==> src/rtl/uart_pkg.sv <==
// uart_pkg: shared state encodings and line constants for uart_word_io.
// Holds the read/write FSM state types and the serialiser state type.
package uart_pkg;

  typedef enum logic [1:0] {
    R_IDLE,
    R_WAIT,
    R_POP,
    R_DONE
  } rd_state_t;

  typedef enum logic [1:0] {
    W_IDLE,
    W_WAIT,
    W_PUSH,
    W_DONE
  } wr_state_t;

  typedef enum logic [1:0] {
    IDLE,
    START,
    DATA,
    STOP
  } ser_state_t;

  localparam logic UART_IDLE = 1'b1;

endpackage

==> src/rtl/uart_byte_fifo.sv <==
// uart_byte_fifo: DEPTH-entry byte FIFO, head entry shown combinationally on dout.
// Ports: push/din write, pop/dout read, count/full/empty status; async active-low reset.
module uart_byte_fifo #(
  parameter int DEPTH = 16
) (
  input  logic                     clk,
  input  logic                     rstn,
  input  logic                     push,
  input  logic [7:0]               din,
  input  logic                     pop,
  output logic [7:0]               dout,
  output logic [$clog2(DEPTH):0]   count,
  output logic                     full,
  output logic                     empty
);
  localparam int AW = $clog2(DEPTH);
  localparam int NW = AW + 1;

  logic [AW-1:0] wr_ptr_q, wr_ptr_d;
  logic [AW-1:0] rd_ptr_q, rd_ptr_d;
  logic [NW-1:0] count_q, count_d;
  logic [7:0]    mem_q [DEPTH];
  logic [7:0]    mem_d [DEPTH];
  logic          do_push;
  logic          do_pop;

  assign full  = (count_q == NW'(DEPTH));
  assign empty = (count_q == '0);
  assign count = count_q;
  assign dout  = mem_q[rd_ptr_q];

  // A push into a full FIFO is refused even if a pop happens alongside.
  assign do_push = push && !full;
  assign do_pop  = pop && !empty;

  always_comb begin
    wr_ptr_d = wr_ptr_q;
    rd_ptr_d = rd_ptr_q;
    count_d  = count_q;
    mem_d    = mem_q;
    if (do_push) begin
      mem_d[wr_ptr_q] = din;
      wr_ptr_d        = wr_ptr_q + AW'(1);
    end
    if (do_pop) begin
      rd_ptr_d = rd_ptr_q + AW'(1);
    end
    if (do_push && !do_pop) begin
      count_d = count_q + NW'(1);
    end else if (!do_push && do_pop) begin
      count_d = count_q - NW'(1);
    end
  end

  always_ff @(posedge clk or negedge rstn) begin
    if (!rstn) begin
      wr_ptr_q <= '0;
      rd_ptr_q <= '0;
      count_q  <= '0;
      mem_q    <= '{default: '0};
    end else begin
      wr_ptr_q <= wr_ptr_d;
      rd_ptr_q <= rd_ptr_d;
      count_q  <= count_d;
      mem_q    <= mem_d;
    end
  end

endmodule

==> src/rtl/uart_word_io.sv <==
// uart_word_io: word-wide UART bridge with own rx/tx serialisers and byte FIFOs.
// Ports: ren/rdata/rbusy/rdone read, wen/wdata/wbusy/wdone write, rx/tx line, sticky errors.
module uart_word_io
  import uart_pkg::*;
#(
  parameter int CLK_PER_BIT = 868,
  parameter int WORD_BYTES  = 4,
  parameter int FIFO_DEPTH  = 16
) (
  input  logic                    clk,
  input  logic                    rstn,
  input  logic                    ren,
  output logic [8*WORD_BYTES-1:0] rdata,
  output logic                    rbusy,
  output logic                    rdone,
  input  logic                    wen,
  input  logic [8*WORD_BYTES-1:0] wdata,
  output logic                    wbusy,
  output logic                    wdone,
  input  logic                    clr_err,
  output logic                    rx_overrun,
  output logic                    frame_err,
  input  logic                    rx,
  output logic                    tx
);
  localparam int CW = $clog2(CLK_PER_BIT);
  localparam int NW = $clog2(FIFO_DEPTH) + 1;
  localparam int WW = 8 * WORD_BYTES;

  localparam logic [CW-1:0] BIT_END   = CW'(CLK_PER_BIT - 1);
  localparam logic [CW-1:0] HALF_END  = CW'(CLK_PER_BIT / 2 - 1);
  localparam logic [2:0]    LAST_IDX  = 3'(WORD_BYTES - 1);
  localparam logic [NW-1:0] WORD_CNT  = NW'(WORD_BYTES);
  localparam logic [NW-1:0] DEPTH_CNT = NW'(FIFO_DEPTH);

  // FIFO hookup
  logic          rx_push, rx_pop, rx_full, rx_empty;
  logic [7:0]    rx_dout;
  logic [NW-1:0] rx_count;
  logic          tx_push, tx_pop, tx_full, tx_empty;
  logic [7:0]    tx_din, tx_dout;
  logic [NW-1:0] tx_count;

  // rx serialiser
  logic          rx_s1_q, rx_s2_q, rx_prev_q;
  ser_state_t    rx_st_q, rx_st_d;
  logic [CW-1:0] rx_cnt_q, rx_cnt_d;
  logic [2:0]    rx_bit_q, rx_bit_d;
  logic [7:0]    rx_sh_q, rx_sh_d;
  logic          rx_done, frame_ev, ovr_ev;
  logic          rx_overrun_q, rx_overrun_d;
  logic          frame_err_q, frame_err_d;

  // read FSM
  rd_state_t     rd_st_q, rd_st_d;
  logic [2:0]    rd_idx_q, rd_idx_d;
  logic [WW-1:0] rdata_q, rdata_d;

  // write FSM
  wr_state_t     wr_st_q, wr_st_d;
  logic [2:0]    wr_idx_q, wr_idx_d;
  logic [WW-1:0] wdata_q, wdata_d;

  // tx serialiser
  ser_state_t    tx_st_q, tx_st_d;
  logic [CW-1:0] tx_cnt_q, tx_cnt_d;
  logic [2:0]    tx_bit_q, tx_bit_d;
  logic [7:0]    tx_sh_q, tx_sh_d;
  logic          tx_q, tx_d;

  uart_byte_fifo #(.DEPTH(FIFO_DEPTH)) u_rx_fifo (
    .clk   (clk),
    .rstn  (rstn),
    .push  (rx_push),
    .din   (rx_sh_q),
    .pop   (rx_pop),
    .dout  (rx_dout),
    .count (rx_count),
    .full  (rx_full),
    .empty (rx_empty)
  );

  uart_byte_fifo #(.DEPTH(FIFO_DEPTH)) u_tx_fifo (
    .clk   (clk),
    .rstn  (rstn),
    .push  (tx_push),
    .din   (tx_din),
    .pop   (tx_pop),
    .dout  (tx_dout),
    .count (tx_count),
    .full  (tx_full),
    .empty (tx_empty)
  );

  // ---------------- rx serialiser ----------------
  always_comb begin
    rx_st_d  = rx_st_q;
    rx_cnt_d = rx_cnt_q + CW'(1);
    rx_bit_d = rx_bit_q;
    rx_sh_d  = rx_sh_q;
    rx_done  = 1'b0;
    frame_ev = 1'b0;
    unique case (rx_st_q)
      IDLE: begin
        rx_cnt_d = '0;
        if (rx_prev_q && !rx_s2_q) rx_st_d = START;
      end
      START: begin
        // Mid start bit: a high line means the edge was a glitch.
        if (rx_cnt_q == HALF_END) begin
          rx_cnt_d = '0;
          rx_bit_d = '0;
          rx_st_d  = rx_s2_q ? IDLE : DATA;
        end
      end
      DATA: begin
        if (rx_cnt_q == BIT_END) begin
          rx_cnt_d = '0;
          rx_sh_d  = {rx_s2_q, rx_sh_q[7:1]};
          rx_bit_d = rx_bit_q + 3'd1;
          if (rx_bit_q == 3'd7) rx_st_d = STOP;
        end
      end
      STOP: begin
        if (rx_cnt_q == BIT_END) begin
          rx_cnt_d = '0;
          rx_st_d  = IDLE;
          if (rx_s2_q) rx_done = 1'b1;
          else         frame_ev = 1'b1;
        end
      end
      default: rx_st_d = IDLE;
    endcase
  end

  assign rx_push = rx_done && !rx_full;
  assign ovr_ev  = rx_done && rx_full;

  // A new error event wins over a same-cycle clear.
  assign rx_overrun_d = (rx_overrun_q && !clr_err) || ovr_ev;
  assign frame_err_d  = (frame_err_q && !clr_err) || frame_ev;

  // ---------------- read FSM ----------------
  always_comb begin
    rd_st_d  = rd_st_q;
    rd_idx_d = rd_idx_q;
    rdata_d  = rdata_q;
    rx_pop   = 1'b0;
    unique case (rd_st_q)
      R_IDLE: begin
        rd_idx_d = '0;
        if (ren) rd_st_d = R_WAIT;
      end
      R_WAIT: begin
        if (rx_count >= WORD_CNT) rd_st_d = R_POP;
      end
      R_POP: begin
        rx_pop                   = !rx_empty;
        rdata_d[8*rd_idx_q +: 8] = rx_dout;
        rd_idx_d                 = rd_idx_q + 3'd1;
        if (rd_idx_q == LAST_IDX) rd_st_d = R_DONE;
      end
      R_DONE: rd_st_d = R_IDLE;
      default: rd_st_d = R_IDLE;
    endcase
  end

  // ---------------- write FSM ----------------
  always_comb begin
    wr_st_d  = wr_st_q;
    wr_idx_d = wr_idx_q;
    wdata_d  = wdata_q;
    tx_push  = 1'b0;
    unique case (wr_st_q)
      W_IDLE: begin
        wr_idx_d = '0;
        if (wen) begin
          wdata_d = wdata;
          wr_st_d = W_WAIT;
        end
      end
      W_WAIT: begin
        if ((DEPTH_CNT - tx_count) >= WORD_CNT) wr_st_d = W_PUSH;
      end
      W_PUSH: begin
        // Word is shifted down so the low byte is always next out.
        tx_push  = !tx_full;
        wdata_d  = wdata_q >> 8;
        wr_idx_d = wr_idx_q + 3'd1;
        if (wr_idx_q == LAST_IDX) wr_st_d = W_DONE;
      end
      W_DONE: wr_st_d = W_IDLE;
      default: wr_st_d = W_IDLE;
    endcase
  end

  assign tx_din = wdata_q[7:0];

  // ---------------- tx serialiser ----------------
  always_comb begin
    tx_st_d  = tx_st_q;
    tx_cnt_d = tx_cnt_q + CW'(1);
    tx_bit_d = tx_bit_q;
    tx_sh_d  = tx_sh_q;
    tx_d     = tx_q;
    tx_pop   = 1'b0;
    unique case (tx_st_q)
      IDLE: begin
        tx_cnt_d = '0;
        if (!tx_empty) begin
          tx_pop  = 1'b1;
          tx_sh_d = tx_dout;
          tx_d    = 1'b0;
          tx_st_d = START;
        end
      end
      START: begin
        if (tx_cnt_q == BIT_END) begin
          tx_cnt_d = '0;
          tx_bit_d = '0;
          tx_d     = tx_sh_q[0];
          tx_st_d  = DATA;
        end
      end
      DATA: begin
        if (tx_cnt_q == BIT_END) begin
          tx_cnt_d = '0;
          if (tx_bit_q == 3'd7) begin
            tx_d    = UART_IDLE;
            tx_st_d = STOP;
          end else begin
            tx_sh_d  = {1'b0, tx_sh_q[7:1]};
            tx_d     = tx_sh_q[1];
            tx_bit_d = tx_bit_q + 3'd1;
          end
        end
      end
      STOP: begin
        if (tx_cnt_q == BIT_END) begin
          tx_cnt_d = '0;
          // Chain straight into the next start bit when more is queued.
          if (!tx_empty) begin
            tx_pop  = 1'b1;
            tx_sh_d = tx_dout;
            tx_d    = 1'b0;
            tx_st_d = START;
          end else begin
            tx_d    = UART_IDLE;
            tx_st_d = IDLE;
          end
        end
      end
      default: tx_st_d = IDLE;
    endcase
  end

  // ---------------- state registers ----------------
  always_ff @(posedge clk or negedge rstn) begin
    if (!rstn) begin
      rx_s1_q      <= UART_IDLE;
      rx_s2_q      <= UART_IDLE;
      rx_prev_q    <= UART_IDLE;
      rx_st_q      <= IDLE;
      rx_cnt_q     <= '0;
      rx_bit_q     <= '0;
      rx_sh_q      <= '0;
      rx_overrun_q <= 1'b0;
      frame_err_q  <= 1'b0;
      rd_st_q      <= R_IDLE;
      rd_idx_q     <= '0;
      rdata_q      <= '0;
      wr_st_q      <= W_IDLE;
      wr_idx_q     <= '0;
      wdata_q      <= '0;
      tx_st_q      <= IDLE;
      tx_cnt_q     <= '0;
      tx_bit_q     <= '0;
      tx_sh_q      <= '0;
      tx_q         <= UART_IDLE;
    end else begin
      rx_s1_q      <= rx;
      rx_s2_q      <= rx_s1_q;
      rx_prev_q    <= rx_s2_q;
      rx_st_q      <= rx_st_d;
      rx_cnt_q     <= rx_cnt_d;
      rx_bit_q     <= rx_bit_d;
      rx_sh_q      <= rx_sh_d;
      rx_overrun_q <= rx_overrun_d;
      frame_err_q  <= frame_err_d;
      rd_st_q      <= rd_st_d;
      rd_idx_q     <= rd_idx_d;
      rdata_q      <= rdata_d;
      wr_st_q      <= wr_st_d;
      wr_idx_q     <= wr_idx_d;
      wdata_q      <= wdata_d;
      tx_st_q      <= tx_st_d;
      tx_cnt_q     <= tx_cnt_d;
      tx_bit_q     <= tx_bit_d;
      tx_sh_q      <= tx_sh_d;
      tx_q         <= tx_d;
    end
  end

  assign rdata      = rdata_q;
  assign rbusy      = (rd_st_q == R_WAIT) || (rd_st_q == R_POP);
  assign rdone      = (rd_st_q == R_DONE);
  assign wbusy      = (wr_st_q == W_WAIT) || (wr_st_q == W_PUSH);
  assign wdone      = (wr_st_q == W_DONE);
  assign rx_overrun = rx_overrun_q;
  assign frame_err  = frame_err_q;
  assign tx         = tx_q;

endmodule

==> config.mk <==
export PLATFORM = asap7
export DESIGN_NAME = uart_word_io
export DESIGN_NICKNAME = d
export VERILOG_FILES = /design/src/rtl/uart_pkg.sv /design/src/rtl/uart_byte_fifo.sv /design/src/rtl/uart_word_io.sv
export SDC_FILE = /design/constraint.sdc
export NUM_CORES = 1
export LEC_CHECK = 0
export ABC_CLOCK_PERIOD_IN_PS = 350
export BUFFER_PORTS_ARGS = -buffer_cell BUFx2_ASAP7_75t_R
export CAP_MARGIN = 20
export CORE_MARGIN = 2
export CORE_UTILIZATION = 63
export CORNER = BC
export DETAILED_ROUTE_END_ITERATION = 10
export HOLD_SLACK_MARGIN = 5.0
export MAX_ROUTING_LAYER = M5
export PLACE_DENSITY = 0.83
export RECOVER_POWER = 25
export SLEW_MARGIN = 20
export SYNTH_ARGS = -nofsm -noshare
export SYNTH_HDL_FRONTEND = slang
export SYNTH_SLANG_ARGS = --single-unit
==> constraint.sdc <==
# times in ps, capacitances in fF
create_clock -name clk -period 350 [get_ports clk]
set_input_delay 17.5 -clock clk [delete_from_list [all_inputs] [get_ports clk]]
set_output_delay 17.5 -clock clk [all_outputs]
set_load 0.5 [all_outputs]
Yosys cells after proc, flatten, opt, wreduce, memory -nomap -nowiden
Index checks and enable logic that the tools add are counted.

Register bits: 408. Output and inout port bits: 39.

Shifts and indexed selects: 2. Equality and inequality tests: 38. $lt $le $gt $ge: 8. Add/sub/neg operators: 16. Bitwise logic cells: 4. Multiplexer cells: 78. Reduce and logical (&&, ||, !) cells: 54.

Operators by type and width (number): bitwise mux 128 bit (2); two-way mux 8 bit (10); binary-select mux 8 bit (select 4 bit) (2); demux 8 bit (select 4 bit) (2); one-hot mux 32 bit (2 select lines) (1); two-way mux 2 bit (17); inequality test 2 bit (second input constant) (17); negation 6 -> 34 bit (1); variable shift 8 x 34 -> 32 bit (first input constant) (1); indexed part select 8 x 34 -> 32 bit (1); bitwise mux 32 bit (1); two-way mux 32 bit (1); one-hot mux 2 bit (4 select lines) (4); two-way mux 10 bit (3); one-hot mux 10 bit (3 select lines) (1); one-hot mux 3 bit (2 select lines) (4); one-hot mux 8 bit (3 select lines) (1); adder 10 x 1 -> 10 bit (second input constant) (2); equality test 10 bit (second input constant) (2); >= comparator 5 bit (second input constant) (4); two-way mux 5 bit (4); inverter 4 -> 5 bit (4); one-hot mux 10 bit (2 select lines) (1); two-way mux 1 bit (17); other kinds (29) (97).

Depth between registers and ports, before layout
Depth after elaboration: 9. Mapped depth: 12.

By module
A second synthesis with hierarchy kept.

Cell total of the unflattened synthesis: 2174. Area total of the unflattened synthesis: 313.266 um2.

Modules (own cells, without submodules): uart_byte_fifo (u_tx_fifo) (times used 1, cells each 763, area each 110.662 um2, seq. area each 53.450 um2); uart_byte_fifo (u_rx_fifo) (times used 1, cells each 759, area each 109.467 um2, seq. area each 53.450 um2); uart_word_io (times used 1, cells each 652, area each 93.137 um2, seq. area each 47.764 um2).

Worst setup path after synthesis
Ideal clock, no wire load.

Path type: reg-to-reg. Start: register u_tx_fifo.count_q[2], in the netlist u_tx_fifo.count[2]. End: register u_tx_fifo.count_q[3], in the netlist u_tx_fifo.count[3]. Period minus slack after synthesis: 295.0 ps. Setup slack: 55.0 ps. Data required time: 335.3 ps. Arrival: 280.3 ps. Stages on the path, launching flop included: 10. Cell sequence: DFFASRHQNx1 > AND4x2 > AOI211x1 > AND3x1 > INVx1 > FAx1 > FAx1 > AND3x1 > AO21x1 > XNOR2x2.

Cells in the longest elaborated chain, start to end: 8. Elaborated cells on any way between the ends: 19.

Ends and longest elaborated chain: start: declaration (RTL line uart_byte_fifo.sv:21) `logic [NW-1:0] count_q, count_d;`; start signal: assignment (RTL line uart_byte_fifo.sv:64) `count_q <= count_d;`; logical NOT 5 bit (RTL line uart_byte_fifo.sv:28) `assign empty = (count_q == '0);`; two-way mux 1 bit (RTL line uart_word_io.sv:210, uart_word_io.sv:242); two-way mux 1 bit (RTL line uart_word_io.sv:239) `if (tx_cnt_q == BIT_END) begin`; one-hot mux 1 bit (2 select lines) (RTL line uart_word_io.sv:207) `unique case (tx_st_q)`; logical AND 1 bit (RTL line uart_byte_fifo.sv:34) `assign do_pop = pop && !empty;`; logical NOT 1 bit (RTL line uart_byte_fifo.sv:48) `if (do_push && !do_pop) begin`; logical AND 1 bit (RTL line uart_byte_fifo.sv:48); two-way mux 5 bit / nonzero test 2 bit (equally long branches).

Several ways; a longest one is shown, not always the timed one. The select of a mux whose other input is x is not followed. A chain may end at the register's enable or synchronous reset.

Worst setup path in the final report
Start: register tx_cnt_q[2]. End: register u_tx_fifo.count_q[3], in the netlist u_tx_fifo.count[3].

Cells in the longest elaborated chain, start to end: 7. Elaborated cells on any way between the ends: 9.

Ends and longest elaborated chain: start: declaration (RTL line uart_word_io.sv:66) `logic [CW-1:0] tx_cnt_q, tx_cnt_d;`; start signal: assignment (RTL line uart_word_io.sv:297) `tx_cnt_q <= tx_cnt_d;`; equality test 10 bit * (RTL line uart_word_io.sv:239); two-way mux 1 bit * (RTL line uart_word_io.sv:239); one-hot mux 1 bit (2 select lines) * (RTL line uart_word_io.sv:207); logical AND 1 bit * (RTL line uart_byte_fifo.sv:34); logical NOT 1 bit (RTL line uart_byte_fifo.sv:48); logical AND 1 bit (RTL line uart_byte_fifo.sv:48); two-way mux 5 bit / nonzero test 2 bit (equally long branches).

Every way passes the cells marked *; elsewhere a longest branch is shown, timed or not.

==> summary.txt <==
Setup path
  – CP Capture Type: flop
  – Reg2Reg Depth: 10
  – Crit Path Class: flop to flop
  – Worst-path maximum fanout: 8
  – Critical Path AT: about 370 ps
  – Cell at the slowest stage of the critical path: DFFASRHQNx1
  – CP Cell Sequence: NAND2x1, OR5x1, OR3x1, AND3x1, INVx1, FAx1, FAx1, AND3x1, AO21x1, XNOR2x2
  – CP Launch Type: flop
  – Required time of the critical path: about 400 ps
  – Crit-path max cell delay: 54 ps
  – FF-to-FF setup slack: about 38 ps

Synth
  – Synth top area cells: DFFASRHQNx1 50%, AOI21x1 9.6%, AND2x2 8.5%
  – Yosys reg bits: ~400
  – Primary FF master, synth: DFFASRHQNx1
  – Synth unique cells: 43
  – Leading area contributor after synthesis: DFFASRHQNx1
  – Sequential area share after synthesis: between 40% and 50%
  – Synth top area share: 49.9%
  – Post-Syn Instances: around 2000
  – Post-synth ARST share: between 90% and 100%
  – Synthesized area per cell: between 0.15 and 0.2 sq um
  – Netlist Area Pre-Place: 310 sq um
  – Synth warn: 1

Clock network
  – Clk buf depth: 3
  – H-Tree Depth: 1
  – CTS tree: built
  – Number of CTS-inserted buffers: 22
  – # clock sinks: 408
  – Root Buffer: BUFx8
  – Clk pin slew, worst setup/hold paths: 17 ps
  – Clock latency on the worst-skew pair: 73 ps

Die
  – Core area: between 400 and 500 sq um
  – Die Width: between 20 and 30 um
  – Die Area: about 690 sq um
  – Chip height: approximately 26 um
  – Initial core utilization: approximately 64%
  – IO Count: 77
  – Site Rows: 81

Detailed routing
  – Routed len/inst: around 2.4 um
  – Drt drc: 0
  – WL M4: 1060 um
  – Via count: roughly 22000
  – Vias per cell: slightly below 8
  – Router iterations before antenna repair: 6
  – Post-Route WL: 6770 um
  – WL M3: around 3400 um
  – Drt initial violations: slightly above 600
  – Post-DRT Antenna Nets: 0
  – M2 WL: between 2000 and 2500 um

Power
  – Power per cell area: about 19000 nW/um^2
  – Leak Pwr: 172 nW
  – Internal power: 4.17 mW
  – Sw frac: a little under two fifths
  – Net Sw Power: about 2.5 mW
  – Clock power frac: between 20% and 30%
  – Seq pwr share: about two fifths
  – Peak VDD IR: approximately 17 mV
  – Logic pwr share: approximately 40%

Final layout
  – Most frequent cells in the layout: 408 x DFFASRHQNx1, 408 x TIEHIx1, 303 x AND2x2
  – Non-Filler Instances: approximately 2800
  – ANT cells: 0
  – Layout cell share with drive strength beyond 1: about a third
  – Area delta synth->final: 13.1%
  – Nets@finish: 2633

Place
  – DP Worst Slack: about 47 ps
  – Gpl congestion: approximately 0.65
  – Hpwl dp: 4450 um
  – Placed cells: 2588
  – Port Buffer Count: 76

Timing
  – Worst-margin pin slew: between 300 and 400 ps
  – Period utilization: approximately 90%
  – Hold Vio Cnt, Final: 0
  – TNS Setup: 0 ps
  – Final Max Tran Viols: 0
  – Setup slack after layout: 37.6 ps
  – RSZ-0062 raised after global routing: no
  – Slew margin rel.: 3.27%
  – Final hold slack: about 6.8 ps
  – Min cycle time layout: between 300 and 400 ps
  – Top achievable clock speed: between 3000 and 4000 MHz
  – Skew final: between 8 and 9 ps
  – Setup violators final: 0

Global route
  – Vias in the first global route: 19374
  – Largest net degree at the start of global routing: 75
  – Tot GR Track Use: 15.3%
  – First-pass GRT wire length: approximately 11000 um
  – Total gr overflow: 0

Min path
  – Hold Crit Class: input port to flop
  – WHS Path Cells: 7

Outcome
  – Status: completed

Job
  – Max Cap Viol: 0
==> final cells by class <==
type                    instances  area (sq um)
clock buffers                  34          8.63
multi-input cells            1373           140
repair buffers                254          19.0
clock inverters                 5         0.569
inverters                     124          5.44
well taps                     162          4.72
flip-flops and latches        408           155
tie cells                     408          17.8
fillers                      2302           132
==> sequential cells by signal, indices dropped and copies added (netlist names), 3 cells and up <==
| name | cells |
|---|---|
| tx_sh_q | 8 |
| u_tx_fifo.rd_ptr_q | 4 |
| rx_bit_q | 3 |
| wr_idx_q | 3 |
| rd_idx_q | 3 |
| u_rx_fifo.count | 5 |
| u_rx_fifo.wr_ptr_q | 4 |
| u_rx_fifo.rd_ptr_q | 4 |
| rx_sh_q | 8 |
| rdata | 32 |
| u_rx_fifo.mem_q | 128 |
| tx_bit_q | 3 |
| u_tx_fifo.mem_q | 128 |
| wdata_q | 32 |
| u_tx_fifo.wr_ptr_q | 4 |
| rx_cnt_q | 10 |
| u_tx_fifo.count | 5 |
| tx_cnt_q | 10 |
==> per-stage QoR <==
step	cell area, sq um	util (%)	power, mW
global placement	332	68.7	5.13
CTS	351	72.7	6.58
global route	351	72.6	6.80
finish	351	72.6	6.62
detailed placement	332	68.7	5.18
floorplan	328	-	4.80
==> Yosys cell counts (all sizes together) (2+ instances only) <==
master and instances:
AOI211 7, AND2 304, OA33 3, AND5 2
OR3 47, AO21 123, XOR2 4, AO22 38
AOI21 254, AND3 83, AO221 13, OA211 61
XNOR2 24, OR4 30, OA21 74, DFFASRHQN 408
OR5 10, OAI22 8, OAI21 27, AO33 5
AND4 8, BUF 128, INV 124, NAND2 159
AOI22 2, NOR2 41, FA 4, NAND3 3
AO32 3, OR2 34
==> metal layers <==
layer	track usage, %	share of wire (%)	up-vias
M1	-	-	7596
M2	28.7	33	12170
M3	24.1	50	1814
M4	3.67	16	106
M5	1.16	1.1	0
M6	-	0	0
M7	-	0	-
==> power groups by stage <==
stage,clock network [mW],registers [mW],logic (mW)
2_1_floorplan,0,2.51,2.29
3_3_place_gp,0,2.69,2.44
3_5_place_dp,0,2.71,2.47
4_1_cts,1.32,2.67,2.58
5_1_grt,1.37,2.71,2.72
6_report,1.32,2.69,2.61
==> final timing paths <==
check,from,to
max,tx_cnt_q[2],u_tx_fifo.count[3]
min,wdata[21],wdata_q[21]
max reg2reg,tx_cnt_q[2],u_tx_fifo.count[3]
min reg2reg,rx_s1_q,rx_s2_q
max in group asynchronous,rstn,rx_prev_q
min in group asynchronous,rstn,u_rx_fifo.mem_q[40]
==> kinds of logic (layout without fill, tap and decap cells) <==
family	Yosys count	in the layout	synth area share, %
simple gates	722	722	21.1
compound gates	618	618	22.3
flops	408	408	49.9
buf+inv	252	417	4.99
xor+xnor	28	28	1.45
fa+ha+maj	5	5	0.305
other cells	1	408	0.0141
==> what timing repair did <==
item                       in CTS  in global routing
setup endpoints to repair       0                  0
hold endpoints to repair      122                  1
setup buffers                   0                  0
hold buffers                  140                  1
==> worst max-delay path: cells and delay by family (launching register included) <==
family                   cells  cell delay (ps)
adder cells (fa/ha/maj)      2               54
AO/OA/AOI/OAI                1               16
XOR/XNOR                     1               21
AND/OR/NAND/NOR              5              137
flip-flops                   1               54
buffers and inverters        1               12
(Power assumes the default switching activity.)
